`src/rtl/sdp_ram_arbiter_pkg.sv`:
```
// Shared constants and types for the two-requester simple-dual-port RAM arbiter.
package sdp_ram_arbiter_pkg;
    localparam int NUM_REQ    = 2;
    localparam int COLL_CNT_W = 16;

    typedef logic [$clog2(NUM_REQ)-1:0] req_id_t;

    function automatic logic [NUM_REQ-1:0] id_to_onehot(input req_id_t id);
        return NUM_REQ'(1) << id;
    endfunction
endpackage

```
`src/rtl/sdp_ram_arbiter_rr.sv`:
```
// rr_arbiter_2: two-way round-robin grant; ready is combinational from valid and the pointer.
// The pointer moves to the other requester after every granted transfer.
module rr_arbiter_2
    import sdp_ram_arbiter_pkg::*;
(
    input  logic               clk_i,
    input  logic               rst_i,
    input  logic [NUM_REQ-1:0] valid_i,
    output logic [NUM_REQ-1:0] ready_o,
    output req_id_t            grant_id_o,
    output logic               xfer_o
);
    req_id_t ptr_q, ptr_d;

    always_comb begin
        grant_id_o = ptr_q;
        if (valid_i == 2'b01) begin
            grant_id_o = 1'b0;
        end else if (valid_i == 2'b10) begin
            grant_id_o = 1'b1;
        end
        // Any valid request is always granted, so a transfer happens whenever one is pending.
        xfer_o  = (|valid_i) & ~rst_i;
        ready_o = xfer_o ? id_to_onehot(grant_id_o) : '0;
        ptr_d   = xfer_o ? ~grant_id_o : ptr_q;
    end

    always_ff @(posedge clk_i or posedge rst_i) begin
        if (rst_i) begin
            ptr_q <= '0;
        end else begin
            ptr_q <= ptr_d;
        end
    end
endmodule

```
`src/rtl/sdp_ram_arbiter.sv`:
```
// Two requesters per side share one SDP RAM; writes and reads are arbitrated independently.
// Optional same-address collision reporting is enabled by SDP_RAM_ARB_COLLISION_EN.
module sdp_ram_arbiter
    import sdp_ram_arbiter_pkg::*;
#(
    parameter int DATA_WIDTH = 8,
    parameter int ADDR_WIDTH = 8,
    parameter int RD_LATENCY = 1,
    localparam int BYTE_VALID_WIDTH = DATA_WIDTH / 8
) (
    input  logic                                clk_i,
    input  logic                                rst_i,
    input  logic [NUM_REQ-1:0]                  wr_valid_i,
    output logic [NUM_REQ-1:0]                  wr_ready_o,
    input  logic [NUM_REQ*ADDR_WIDTH-1:0]       wr_addr_i,
    input  logic [NUM_REQ*DATA_WIDTH-1:0]       wr_data_i,
    input  logic [NUM_REQ*BYTE_VALID_WIDTH-1:0] wr_byte_valid_i,
    input  logic [NUM_REQ-1:0]                  rd_valid_i,
    output logic [NUM_REQ-1:0]                  rd_ready_o,
    input  logic [NUM_REQ*ADDR_WIDTH-1:0]       rd_addr_i,
    output logic [DATA_WIDTH-1:0]               rd_data_o,
    output logic [NUM_REQ-1:0]                  rd_data_valid_o,
    output logic                                ram_wr_en_o,
    output logic [ADDR_WIDTH-1:0]               ram_wr_addr_o,
    output logic [DATA_WIDTH-1:0]               ram_wr_data_o,
    output logic [BYTE_VALID_WIDTH-1:0]         ram_wr_byte_valid_o,
    output logic                                ram_rd_en_o,
    output logic [ADDR_WIDTH-1:0]               ram_rd_addr_o,
    input  logic [DATA_WIDTH-1:0]               ram_rd_data_i,
    output logic                                collision_o,
    output logic [COLL_CNT_W-1:0]               collision_cnt_o
);
    req_id_t wr_gid, rd_gid;
    logic    wr_xfer, rd_xfer;

    rr_arbiter_2 u_wr_arb (
        .clk_i      (clk_i),
        .rst_i      (rst_i),
        .valid_i    (wr_valid_i),
        .ready_o    (wr_ready_o),
        .grant_id_o (wr_gid),
        .xfer_o     (wr_xfer)
    );

    rr_arbiter_2 u_rd_arb (
        .clk_i      (clk_i),
        .rst_i      (rst_i),
        .valid_i    (rd_valid_i),
        .ready_o    (rd_ready_o),
        .grant_id_o (rd_gid),
        .xfer_o     (rd_xfer)
    );

    logic [ADDR_WIDTH-1:0]       wr_addr_d, rd_addr_d;
    logic [DATA_WIDTH-1:0]       wr_data_d;
    logic [BYTE_VALID_WIDTH-1:0] wr_bv_d;

    assign wr_addr_d = wr_addr_i[wr_gid*ADDR_WIDTH +: ADDR_WIDTH];
    assign wr_data_d = wr_data_i[wr_gid*DATA_WIDTH +: DATA_WIDTH];
    assign wr_bv_d   = wr_byte_valid_i[wr_gid*BYTE_VALID_WIDTH +: BYTE_VALID_WIDTH];
    assign rd_addr_d = rd_addr_i[rd_gid*ADDR_WIDTH +: ADDR_WIDTH];

    logic                        wr_en_q, rd_en_q;
    logic [ADDR_WIDTH-1:0]       wr_addr_q, rd_addr_q;
    logic [DATA_WIDTH-1:0]       wr_data_q;
    logic [BYTE_VALID_WIDTH-1:0] wr_bv_q;
    req_id_t                     rd_id_q;

    always_ff @(posedge clk_i or posedge rst_i) begin
        if (rst_i) begin
            wr_en_q   <= 1'b0;
            wr_addr_q <= '0;
            wr_data_q <= '0;
            wr_bv_q   <= '0;
            rd_en_q   <= 1'b0;
            rd_addr_q <= '0;
            rd_id_q   <= '0;
        end else begin
            wr_en_q <= wr_xfer;
            rd_en_q <= rd_xfer;
            if (wr_xfer) begin
                wr_addr_q <= wr_addr_d;
                wr_data_q <= wr_data_d;
                wr_bv_q   <= wr_bv_d;
            end
            if (rd_xfer) begin
                rd_addr_q <= rd_addr_d;
                rd_id_q   <= rd_gid;
            end
        end
    end

    // Owner tag follows each issued read through the RAM latency; reset drops anything in flight.
    logic [RD_LATENCY-1:0] tag_vld_q;
    req_id_t               tag_id_q [RD_LATENCY];

    always_ff @(posedge clk_i or posedge rst_i) begin
        if (rst_i) begin
            tag_vld_q <= '0;
            for (int i = 0; i < RD_LATENCY; i++) tag_id_q[i] <= '0;
        end else begin
            tag_vld_q[0] <= rd_en_q;
            tag_id_q[0]  <= rd_id_q;
            for (int i = 1; i < RD_LATENCY; i++) begin
                tag_vld_q[i] <= tag_vld_q[i-1];
                tag_id_q[i]  <= tag_id_q[i-1];
            end
        end
    end

    assign rd_data_valid_o = tag_vld_q[RD_LATENCY-1] ? id_to_onehot(tag_id_q[RD_LATENCY-1]) : '0;
    assign rd_data_o       = ram_rd_data_i;

    assign ram_wr_en_o         = wr_en_q;
    assign ram_wr_addr_o       = wr_addr_q;
    assign ram_wr_data_o       = wr_data_q;
    assign ram_wr_byte_valid_o = wr_bv_q;
    assign ram_rd_en_o         = rd_en_q;
    assign ram_rd_addr_o       = rd_addr_q;

`ifdef SDP_RAM_ARB_COLLISION_EN
    logic                  coll_d, coll_q;
    logic [COLL_CNT_W-1:0] coll_cnt_q;

    assign coll_d = wr_xfer & rd_xfer & (wr_addr_d == rd_addr_d);

    always_ff @(posedge clk_i or posedge rst_i) begin
        if (rst_i) begin
            coll_q     <= 1'b0;
            coll_cnt_q <= '0;
        end else begin
            coll_q <= coll_d;
            if (coll_d && (coll_cnt_q != '1)) begin
                coll_cnt_q <= coll_cnt_q + 1'b1;
            end
        end
    end

    assign collision_o     = coll_q;
    assign collision_cnt_o = coll_cnt_q;
`else
    assign collision_o     = 1'b0;
    assign collision_cnt_o = '0;
`endif
endmodule

```
`config.mk`:
```
export PLATFORM = ihp-sg13g2
export DESIGN_NAME = sdp_ram_arbiter
export DESIGN_NICKNAME = d
export VERILOG_FILES = /design/src/rtl/sdp_ram_arbiter_pkg.sv /design/src/rtl/sdp_ram_arbiter_rr.sv /design/src/rtl/sdp_ram_arbiter.sv
export SDC_FILE = /design/constraint.sdc
export NUM_CORES = 1
export LEC_CHECK = 0
export BUFFER_PORTS_ARGS = -buffer_cell sg13g2_buf_2
export CAP_MARGIN = 20
export CORE_MARGIN = 30
export CORE_UTILIZATION = 47
export CTS_CLUSTER_DIAMETER = 50
export DETAILED_ROUTE_END_ITERATION = 6
export PLACE_DENSITY = 0.87
export SLEW_MARGIN = 20
export SYNTH_ARGS = -nofsm -noshare
export SYNTH_HDL_FRONTEND = slang
export SYNTH_SLANG_ARGS = --single-unit
```
`constraint.sdc`:
```
create_clock -name clk_i -period 4.4 [get_ports clk_i]
set_input_delay 0.88 -clock clk_i [delete_from_list [all_inputs] [get_ports clk_i]]
set_output_delay 0.88 -clock clk_i [all_outputs]
set_load 0.1 [all_outputs]
```
After elaboration in Yosys (flattened, before gate mapping)
Cells that the tools add are included.
Word-level totals
  register bits: 32
  word-level logic and storage cells: 36
  output and inout bits: 58
Cells by class
  equal/unequal tests: 4
  shift operators: 7
  reduce and logical (&&, ||, !) cells: 2
  muxes and demuxes: 7
  bitwise gates (word level): 5
Operator list (number)
  $shiftx 16x5->8: 3
  $mux 2: 3
  $shl 1x1->2 const A: 3
  $eq 2x1->1 const B: 2
  $eq 2x2->1 const B: 2
  $mux 1: 4
  $reduce_or 2->1: 2
  $not 1->1: 3
  $and 1x1->1: 2
  $shiftx 2x2->1: 1

Logic depth before layout (Yosys ltp)
Gate-level depths: netlist of run 1.
  word-level depth: 5
  mapped depth: 6

Cells and area by module
A second synthesis of run 1 with hierarchy kept.
Unflattened totals
  cell total of the unflattened synthesis: 144
  area total of the unflattened synthesis: 3097.2 sq um
By module, submodules not included
  sdp_ram_arbiter: area each 2763.3 sq um, cells each 116, times used 1
  rr_arbiter_2: area each 166.9 sq um, cells each 14, times used 2

Worst setup path before layout of run 1
No wires, ideal clock.
  path type: in2out
  start point: input rst_i
  end point: output wr_ready_o[1]
  data arrival time: 2.400 ns
  slack: 1.120 ns
  cell stages on the path: 5
  buffers on the path: 2
  cell sequence: inv_1 > o21ai_1 > buf_8 > buf_2 > nor2_1
Between the ends
  cells in the longest elaborated chain, start to end: 3
Ends and longest elaborated chain
  from (decl): line sdp_ram_arbiter.sv:12  | input logic rst_i,
  $not 1->1: line sdp_ram_arbiter_rr.sv:23  | xfer_o = (|valid_i) & ~rst_i;
  $and 1x1->1: line sdp_ram_arbiter_rr.sv:23
  $mux 2: line sdp_ram_arbiter_rr.sv:24  | ready_o = xfer_o ? id_to_onehot(grant_id_o) : '0;
  to (decl): line sdp_ram_arbiter.sv:14  | output logic [NUM_REQ-1:0] wr_ready_o,
Every way passes these cells.

Worst setup path after layout of run 1
Same ends and word-level chain as after synthesis.

==> flow_metrics.py, run 1 <==
metrics = {
    "timing": {
        "rsz0062_at_grt": "false",
        "drv_fanout": 0,
        "timing.fmax_mhz": 397,
        "fin_tns_setup_ns": 0,
        "fin_crit_ns": 2.52,
        "hold_slack_ns": 0.216,
        "tightest_slew_ns": 0.334,
        "slew_viol_final": 0,
        "finalCritPeriodShare": 0.573,
        "finalSetupViolCount": 0,
        "maxSlewHeadroom": 0.867,
        "hold_violations": 0,
        "worst_slack_ns": 1.88,
        "skew_ns": 0.00303,
    },
    "placement": {
        "dpl_cell_area_um2": 3630,
        "place_congestion": 0.553,
        "io_buffers": 88,
        "place_ws_ns": 1.88,
        "dp_cells": 267,
        "dp_hpwl_mm": 7.09,
    },
    "clock_tree": {
        "clock_sinks": 32,
        "post_cts_resized": 0,
        "path_clk_slew_ns": 0.04,
        "hold_buffers": 0,
        "cts_tree": "built",
        "htree_num_levels": 3,
        "insertion_delay_ns": 0.22,
        "postCtsSetupBuffers": 0,
        "clockBufferDepth": 2,
        "clockRootBuffer": "buf_4",
        "cts_inserted_buffers": 9,
    },
    "critical_path": {
        "timing.rr.end": "ram_wr_byte_valid_o",
        "crit_fanout": 7,
        "cp.arrival_ns": 1.64,
        "end_kind": "primary output",
        "critPathKind": "primary input to primary output",
        "cp.required_ns": 3.52,
        "cpPeakStageDelay_ns": 0.24,
        "cp-endpoint": "wr_ready_o[1]",
        "crit_buf_inv": 3,
        "reg2reg_from": "u_wr_arb.ptr_q",
        "cp_common_cell": "buf_2",
        "cp.depth": 5,
        "cp_top_family": "buffers and inverters",
        "rr_worst_depth": 5,
        "cp-start-kind": "primary input",
        "cp_slowest_cell": "buf_2",
        "crit_start": "rst_i",
        "r2r_slack_ns": 3.28,
        "path_cells": "buf_2 -> inv_1 -> o21ai_1 -> nor2_1 -> buf_2",
    },
    "grt": {
        "grt_pass1_wl_mm": 11.4,
        "track_usage": 0.0564,
        "antenna_found_initial": 0,
        "overflow": 0,
        "grt_pass1_vias": 1488,
        "grt_max_degree": 9,
    },
    "synth": {
        "synth_area_um2": 3000,
        "yosysWarnings": 1,
        "seq_area_frac_synth": 0.522,
        "syn_area_per_cell_um2": 16.2,
        "synth_cell_types": 20,
        "synthCells": 185,
        "synth_seq_cells": 32,
    },
    "route": {
        "drc_errors": 0,
        "ant_nets": 0,
        "wl_mm": 8.10,
        "drtIter0Drc": 69,
        "num_vias": 1428,
        "viasPerCell": 5.17,
        "wl_per_cell_um": 29.4,
        "drtPass1Iterations": 4,
    },
    "pwr": {
        "pwr-share-seq": 0.519,
        "p_comb_frac": 0.325,
        "clockPowerShare": 0.156,
        "switching_share": 0.345,
        "p_per_area_nw_per_um2": 232,
        "power.internal_mw": 0.570,
        "p_switching_mw": 0.301,
        "p_leak_nw": 179,
        "ir_drop_mv": 1.78,
    },
    "cells_and_area": {
        "diodes": 0,
        "final_common_cell": "buf_2",
        "final_cell_mix": "88 x buf_2, 32 x dfrbpq_1, 25 x a22oi_1, 25 x nand2_1, 21 x inv_1",
        "postLayoutCellArea_um2": 3760,
        "area_growth_pct": 25.3,
        "drive_gt1_frac": 0.384,
        "final_nets": 342,
        "finalNonFillerCells": 276,
    },
    "run": {
        "drv_cap": 0,
    },
    "die": {
        "die_h_um": 140,
        "start_util": 0.475,
        "num_rows": 21,
        "io_pins": 122,
        "taps": 0,
        "die-area_um2": 19600,
        "coreArea_um2": 6330,
        "die_w_um": 140,
    },
    "min_path": {
        "holdCritStartpoint": "ram_rd_en_o",
        "hold_path.class": "flop to flop",
    },
    "status": {
        "outcome": "finished, final reports clean",
    },
}
## per-layer routing
| metal | vias to the layer above | routed length, um | track usage |
|---|---|---|---|
| Metal1 | 783 | - | - |
| Metal2 | 615 | 5010 | 0.161 |
| Metal3 | 30 | 2950 | 0.0733 |
| Metal4 | 0 | 142 | 0.00163 |
| Metal5 | - | 0 | 0 |
## worst min-delay path by stage
stage / cells past startpoint / endpoint
2_1_floorplan: 0 / tag_id_q
3_3_place_gp: 0 / tag_vld_q
3_5_place_dp: 0 / tag_vld_q
4_1_cts: 0 / tag_vld_q
5_1_grt: 0 / tag_vld_q
6_report: 0 / tag_vld_q
## layout make-up
cell class                      instances  area, um^2
Multi-Input combinational cell         96         933
Sequential cell                        32        1570
Tie cell                               17         123
Inverter                               21         114
Timing Repair Buffer                  101         893
Fill cell                             361        2560
Clock buffer                            9         131
## cell usage after synthesis (all sizes together)
| cell type | instances | share of area |
|---|---|---|
| a21o | 5 | 0.021 |
| a21oi | 22 | 0.079 |
| a22oi | 25 | 0.090 |
| and2 | 1 | 0.0030 |
| buf | 35 | 0.13 |
| dfrbpq | 32 | 0.52 |
| inv | 21 | 0.038 |
| nand2 | 25 | 0.060 |
| nand2b | 4 | 0.014 |
| nand3 | 7 | 0.021 |
| nor2 | 2 | 0.0048 |
| nor2b | 3 | 0.010 |
| o21ai | 2 | 0.0060 |
| tielo | 1 | 0.0024 |
## worst reg2reg max path, stage delays in order, from the launching register on
cell and delay [ns]:
dfrbpq_1 0.22, a21o_1 0.18, buf_1 0.19, buf_1 0.22
a21oi_2 0.10, a22oi_1 0.08
## cells by family (layout without fill, tap and decap cells)
logic type / Yosys count / in the layout / synth area share
buffers and inverters: 56 / 131 / 0.165
AOI/OAI and AO/OA: 54 / 54 / 0.197
and+or+nand+nor: 42 / 42 / 0.114
DFF: 32 / 32 / 0.522
other: 1 / 17 / 0.00242
## through the flow
| step | total power, mW | utilization |
|---|---|---|
| floorplan | 0.702 | - |
| global placement | 0.737 | 0.574 |
| detailed placement | 0.741 | 0.574 |
| CTS | 0.876 | 0.595 |
| global route | 0.902 | 0.595 |
| finish | 0.871 | 0.595 |
## flip-flops by register name (all words and copies together) (netlist names)
name and cells:
tag_vld_q 1, ram_wr_addr_o 8, ram_wr_byte_valid_o 1, rd_id_q 1, ram_wr_data_o 8, tag_id_q 1
ram_rd_en_o 1, ram_wr_en_o 1, ram_rd_addr_o 8, u_rd_arb.ptr_q 1, u_wr_arb.ptr_q 1
## power by group through the flow
stage          logic, mW  clock network (mW)  registers [mW]
2_1_floorplan      0.120                   0           0.583
3_3_place_gp       0.282                   0           0.454
3_5_place_dp       0.284                   0           0.456
4_1_cts            0.285               0.138           0.452
5_1_grt            0.298               0.148           0.455
6_report           0.283               0.136           0.452
(Power assumes the default switching activity.)
==> run 2, diff against run 1 <==
- ABC_AREA: unset -> 1
- CORE_ASPECT_RATIO: unset -> 2
- CORE_UTILIZATION: 47 -> 41
- PLACE_DENSITY: 0.87 -> 0.78
- clock period: 4.4 -> 2.3 ns (I/O delays scaled with it)
==> run 2 against run 1 <==
Compared with the run above: design area grew 12%; clock power up 89%; combinational power increased by 99%; clock skew shrank 0.0016 ns; utilization down 6.1 points; sequential share of layout area shrank 4.5 points; setup slack worse by 1.3 ns; worst hold slack got worse by 0.0079 ns; synthesized area grew 11%; global-route usage fell by 0.23 points; critical endpoint unchanged; largest power group unchanged.
==> flow_metrics.py, run 2 <==
metrics = {
    "route": {
        "wl_metal3_mm": 3.47,
        "drc_errors": 0,
        "ant_nets": 0,
        "wl_metal4_um": 347,
        "num_vias": 1740,
        "wl_mm": 9.12,
        "wl_metal2_mm": 5.30,
        "drtPass1Iterations": 4,
        "drtIter0Drc": 140,
        "wl_per_cell_um": 26.4,
        "viasPerCell": 5.03,
    },
    "grt": {
        "grt_max_degree": 9,
        "antenna_found_initial": 0,
        "track_usage": 0.0541,
        "grt_pass1_wl_mm": 13.0,
        "overflow": 0,
        "grt_pass1_vias": 1660,
    },
    "cells_and_area": {
        "final_cell_mix": "88 x buf_2, 61 x nand2_1, 41 x inv_1",
        "diodes": 0,
        "finalNonFillerCells": 346,
        "final_nets": 412,
        "final_common_cell": "buf_2",
        "nFillCells": 478,
        "fin_util": 0.533,
        "area_growth_pct": 26.2,
        "drive_gt1_frac": 0.361,
    },
    "pwr": {
        "p_leak_nw": 250,
        "p_per_area_nw_per_um2": 402,
        "power.total_mw": 1.69,
        "ir_drop_mv": 2.69,
    },
    "synth": {
        "yosysMostFrequentCell": "nand2_1",
        "yosysTopAreaCell": "dfrbpq_1",
        "ys_top_cells_by_count": "61 x nand2_1, 41 x inv_1, 36 x nand3_1",
        "seq_area_frac_synth": 0.470,
        "yosysWarnings": 1,
        "ys.flop_type": "dfrbpq_1",
        "synthCells": 251,
        "syn_area_per_cell_um2": 13.3,
        "synth_area_um2": 3340,
        "synth_cell_types": 18,
        "synth.top_cell.area_share": 0.470,
        "synth_seq_cells": 32,
        "synth_area_leaders": "dfrbpq_1 47%, nand2_1 13%, nand3_1 9.8%, inv_1 6.7%, buf_1 5.7%",
    },
    "critical_path": {
        "cp.required_ns": 1.84,
        "cp_common_cell": "nand2_2",
        "cpPeakStageDelay_ns": 0.25,
        "end_kind": "primary output",
        "cp_slowest_cell": "buf_2",
        "critPathKind": "primary input to primary output",
        "path_cells": "buf_2 -> nand2_2 -> nand2_2 -> nand2_2 -> nor2_2 -> buf_2",
        "cp.arrival_ns": 1.22,
        "cp-start-kind": "primary input",
        "crit_fanout": 7,
    },
    "die": {
        "die-area_um2": 23200,
        "die_h_um": 188,
        "io_pins": 122,
        "die_w_um": 124,
        "start_util": 0.422,
        "coreArea_um2": 7900,
        "taps": 0,
        "num_rows": 33,
    },
    "timing": {
        "fin_tns_setup_ns": 0,
        "rsz0062_at_grt": "false",
        "skew_ns": 0.00145,
        "fin_crit_ns": 1.68,
        "tightest_slew_ns": 0.241,
        "maxSlewHeadroom": 0.904,
        "drv_fanout": 0,
        "hold_violations": 0,
        "slew_viol_final": 0,
        "finalCritPeriodShare": 0.729,
        "timing.fmax_mhz": 597,
        "finalSetupViolCount": 0,
    },
    "clock_tree": {
        "cts_tree": "built",
        "clock_sinks": 32,
        "clockRootBuffer": "buf_4",
        "hold_buffers": 0,
        "clockBufferDepth": 2,
        "htree_num_levels": 3,
        "path_clk_slew_ns": 0.04,
        "post_cts_resized": 0,
        "postCtsSetupBuffers": 0,
        "cts_inserted_buffers": 9,
        "insertion_delay_ns": 0.21,
    },
    "min_path": {
        "hold_path.class": "flop to flop",
    },
    "placement": {
        "dp_hpwl_mm": 8.14,
        "dp_cells": 337,
        "io_buffers": 88,
        "place_congestion": 0.567,
    },
    "run": {
        "drv_cap": 0,
    },
    "status": {
        "outcome": "finished, final reports clean",
    },
}
run 2: power by group:
group          total [mW]  internal, mW  switching (mW)
sequential          0.874         0.846          0.0273
combinational       0.563         0.120           0.444
clock               0.257         0.142           0.114
run 2: metal layers:
metal   global-route usage  vias up  part of all wire
Metal5                   0        -                 0
Metal4            0.000196        0             0.038
Metal3              0.0698       61              0.38
Metal2               0.157      740              0.58
Metal1                   -      939                 -
run 2: cell type report:
type	instances	area, um^2	share of cell area
Inverter	47	278	0.0659
Multi-Input combinational cell	139	1200	0.285
Sequential cell	32	1570	0.372
Tie cell	17	123	0.0293
Clock buffer	9	131	0.0310
Timing Repair Buffer	102	916	0.217
run 2: logic make-up after synthesis:
kind of cell | Yosys count | share of synthesized area
simple gates | 125 | 0.318
other cells | 1 | 0.00217
flops | 32 | 0.470
compound gates | 14 | 0.0408
buf+inv | 79 | 0.169
run 2: critical path: cells and delay by family:
family,cells,cell delay (ns)
and+or+nand+nor,4,0.42
buffers and inverters,2,0.33
run 2: through the flow:
step / hold slack [ns] / cell area [um^2] / setup slack (ns)
finish: 0.208 / 4210 / 0.624
global route: 0.219 / 4210 / 0.556
CTS: 0.212 / 4210 / 0.618
detailed placement: 0.201 / 4080 / 0.618
global placement: 0.197 / 4080 / 0.640
floorplan: 0.193 / 3450 / 0.529
run 2: worst paths after layout:
path                                start  cells after the start  slack (ns)          endpoint
setup / recovery            wr_valid_i[1]                      6        0.62     wr_ready_o[1]
hold / removal                ram_rd_en_o                      0        0.21         tag_vld_q
setup reg to reg           u_wr_arb.ptr_q                      7        1.27  ram_wr_data_o[4]
hold reg to reg               ram_rd_en_o                      0        0.21         tag_vld_q
max in group asynchronous           rst_i                      4        1.31    u_rd_arb.ptr_q
min in group asynchronous           rst_i                      2        0.53       ram_wr_en_o
==> run 3, diff against run 2 <==
- clock period: 2.3 -> 1.45 ns (I/O delays scaled with it)
==> run 3 against run 2 <==
Compared with the run above: first-iteration DRC count down 26%; register-to-register slack lost 0.79 ns; sequential share of layout area is 1.2 points lower; largest cell class unchanged; critical path type is now flop to primary output; sequential power is 59% higher; combinational power increased by 63%; wire length increased by 1.2%; via count down 1.1%; die area did not move; utilization is 1.8 points higher; highest routed layer unchanged; non-clock buffer count grew 2; power grew 61%; critical endpoint unchanged.
==> flow_metrics.py, run 3 (synthesis results as in run 2) <==
metrics = {
    "clock_tree": {
        "insertion_delay_ns": 0.22,
        "clockRootBuffer": "buf_4",
        "postCtsSetupBuffers": 0,
        "hold_buffers": 0,
        "clockBufferDepth": 2,
        "path_clk_slew_ns": 0.03,
        "htree_num_levels": 3,
        "clock_sinks": 32,
        "post_cts_resized": 0,
        "cts_tree": "built",
        "cts_inserted_buffers": 9,
    },
    "grt": {
        "overflow": 0,
        "track_usage": 0.0556,
        "antenna_found_initial": 0,
        "grt_pass1_wl_mm": 13.2,
        "grt_pass1_vias": 1713,
        "grt_max_degree": 9,
    },
    "die": {
        "die_w_um": 124,
        "die_h_um": 188,
        "start_util": 0.422,
        "taps": 0,
        "coreArea_um2": 7900,
        "die-area_um2": 23200,
        "io_pins": 122,
        "num_rows": 33,
    },
    "route": {
        "drtPass1Iterations": 4,
        "wl_mm": 9.23,
        "num_vias": 1720,
        "drc_errors": 0,
        "ant_nets": 0,
        "drtIter0Drc": 103,
        "viasPerCell": 4.94,
        "wl_metal3_mm": 3.57,
        "highest_layer": "Metal4",
        "wl_metal2_mm": 5.42,
        "wl_per_cell_um": 26.5,
        "wl_metal4_um": 244,
    },
    "critical_path": {
        "cp.required_ns": 1.16,
        "cp_top_family": "simple AND/OR/NAND/NOR gates",
        "critPathKind": "flop to primary output",
        "crit_fanout": 7,
        "cp_slowest_cell": "dfrbpq_1",
        "cp_common_cell": "nand2_2",
        "rr_worst_depth": 7,
        "cpPeakStageDelay_ns": 0.23,
        "end_kind": "primary output",
        "crit_buf_inv": 1,
        "cp.depth": 5,
        "cp-start-kind": "flop",
        "cp.arrival_ns": 1.04,
        "path_cells": "nand2_2 -> nand2_2 -> nand2_2 -> nor2_2 -> buf_16",
    },
    "cells_and_area": {
        "final_nets": 414,
        "diodes": 0,
        "area_growth_pct": 30.6,
        "final_common_cell": "buf_2",
        "final_cell_mix": "85 x buf_2, 61 x nand2_1, 41 x inv_1",
        "drive_gt1_frac": 0.359,
    },
    "timing": {
        "skew_ns": 0.00257,
        "finalSetupViolCount": 0,
        "tightest_slew_ns": 0.238,
        "fin_crit_ns": 1.33,
        "drv_fanout": 0,
        "slew_viol_final": 0,
        "maxSlewHeadroom": 0.905,
        "fin_tns_setup_ns": 0,
        "rsz0062_at_grt": "false",
        "hold_slack_ns": 0.210,
        "timing.fmax_mhz": 752,
        "hold_violations": 0,
        "finalCritPeriodShare": 0.917,
    },
    "min_path": {
        "holdPathStages": 0,
        "hold_path.class": "flop to flop",
    },
    "run": {
        "drv_cap": 0,
    },
    "pwr": {
        "p_per_area_nw_per_um2": 624,
        "p_leak_nw": 242,
        "ir_drop_mv": 3.51,
        "power.total_mw": 2.72,
    },
    "placement": {
        "dp_hpwl_mm": 8.24,
        "io_buffers": 88,
        "place_congestion": 0.569,
    },
    "status": {
        "outcome": "finished, final reports clean",
    },
}
run 3: report_power, final:
part	internal [mW]	switching (mW)
logic	0.211	0.709
clock network	0.226	0.187
registers	1.34	0.0433
run 3: worst paths after layout:
path | startpoint | end | slack [ns]
max reg2reg | u_wr_arb.ptr_q | ram_wr_addr_o[4] | 0.48
max | u_wr_arb.ptr_q | wr_ready_o[1] | 0.12
min reg2reg | ram_rd_en_o | tag_vld_q | 0.21
min | ram_rd_en_o | tag_vld_q | 0.21
max in group asynchronous | rst_i | ram_wr_addr_o[4] | 0.66
min in group asynchronous | rst_i | ram_rd_addr_o[7] | 0.36
run 3: final cells by class:
| cell class | instances | area, um^2 |
|---|---|---|
| Multi-Input combinational cell | 139 | 1200 |
| Fill cell | 488 | 3540 |
| Inverter | 47 | 278 |
| Sequential cell | 32 | 1570 |
| Clock buffer | 9 | 131 |
| Timing Repair Buffer | 104 | 1060 |
| Tie cell | 17 | 123 |
run 3: through the flow:
| step | std cells | setup slack, ns | instance area [um^2] | util |
|---|---|---|---|---|
| after floorplan | 267 | 0.0187 | 3450 | - |
| after global placement | 339 | 0.228 | 4230 | 0.535 |
| after detailed placement | 339 | 0.190 | 4230 | 0.535 |
| after CTS | 348 | 0.103 | 4360 | 0.552 |
| after global routing | 348 | 0.0329 | 4360 | 0.552 |
| final | 348 | 0.121 | 4360 | 0.552 |
run 3: per-layer routing:
metal / GRT usage / vias to the layer above
Metal1: - / 940
Metal2: 0.160 / 741
Metal3: 0.0729 / 39
Metal4: 0.000196 / 0
Metal5: 0 / -
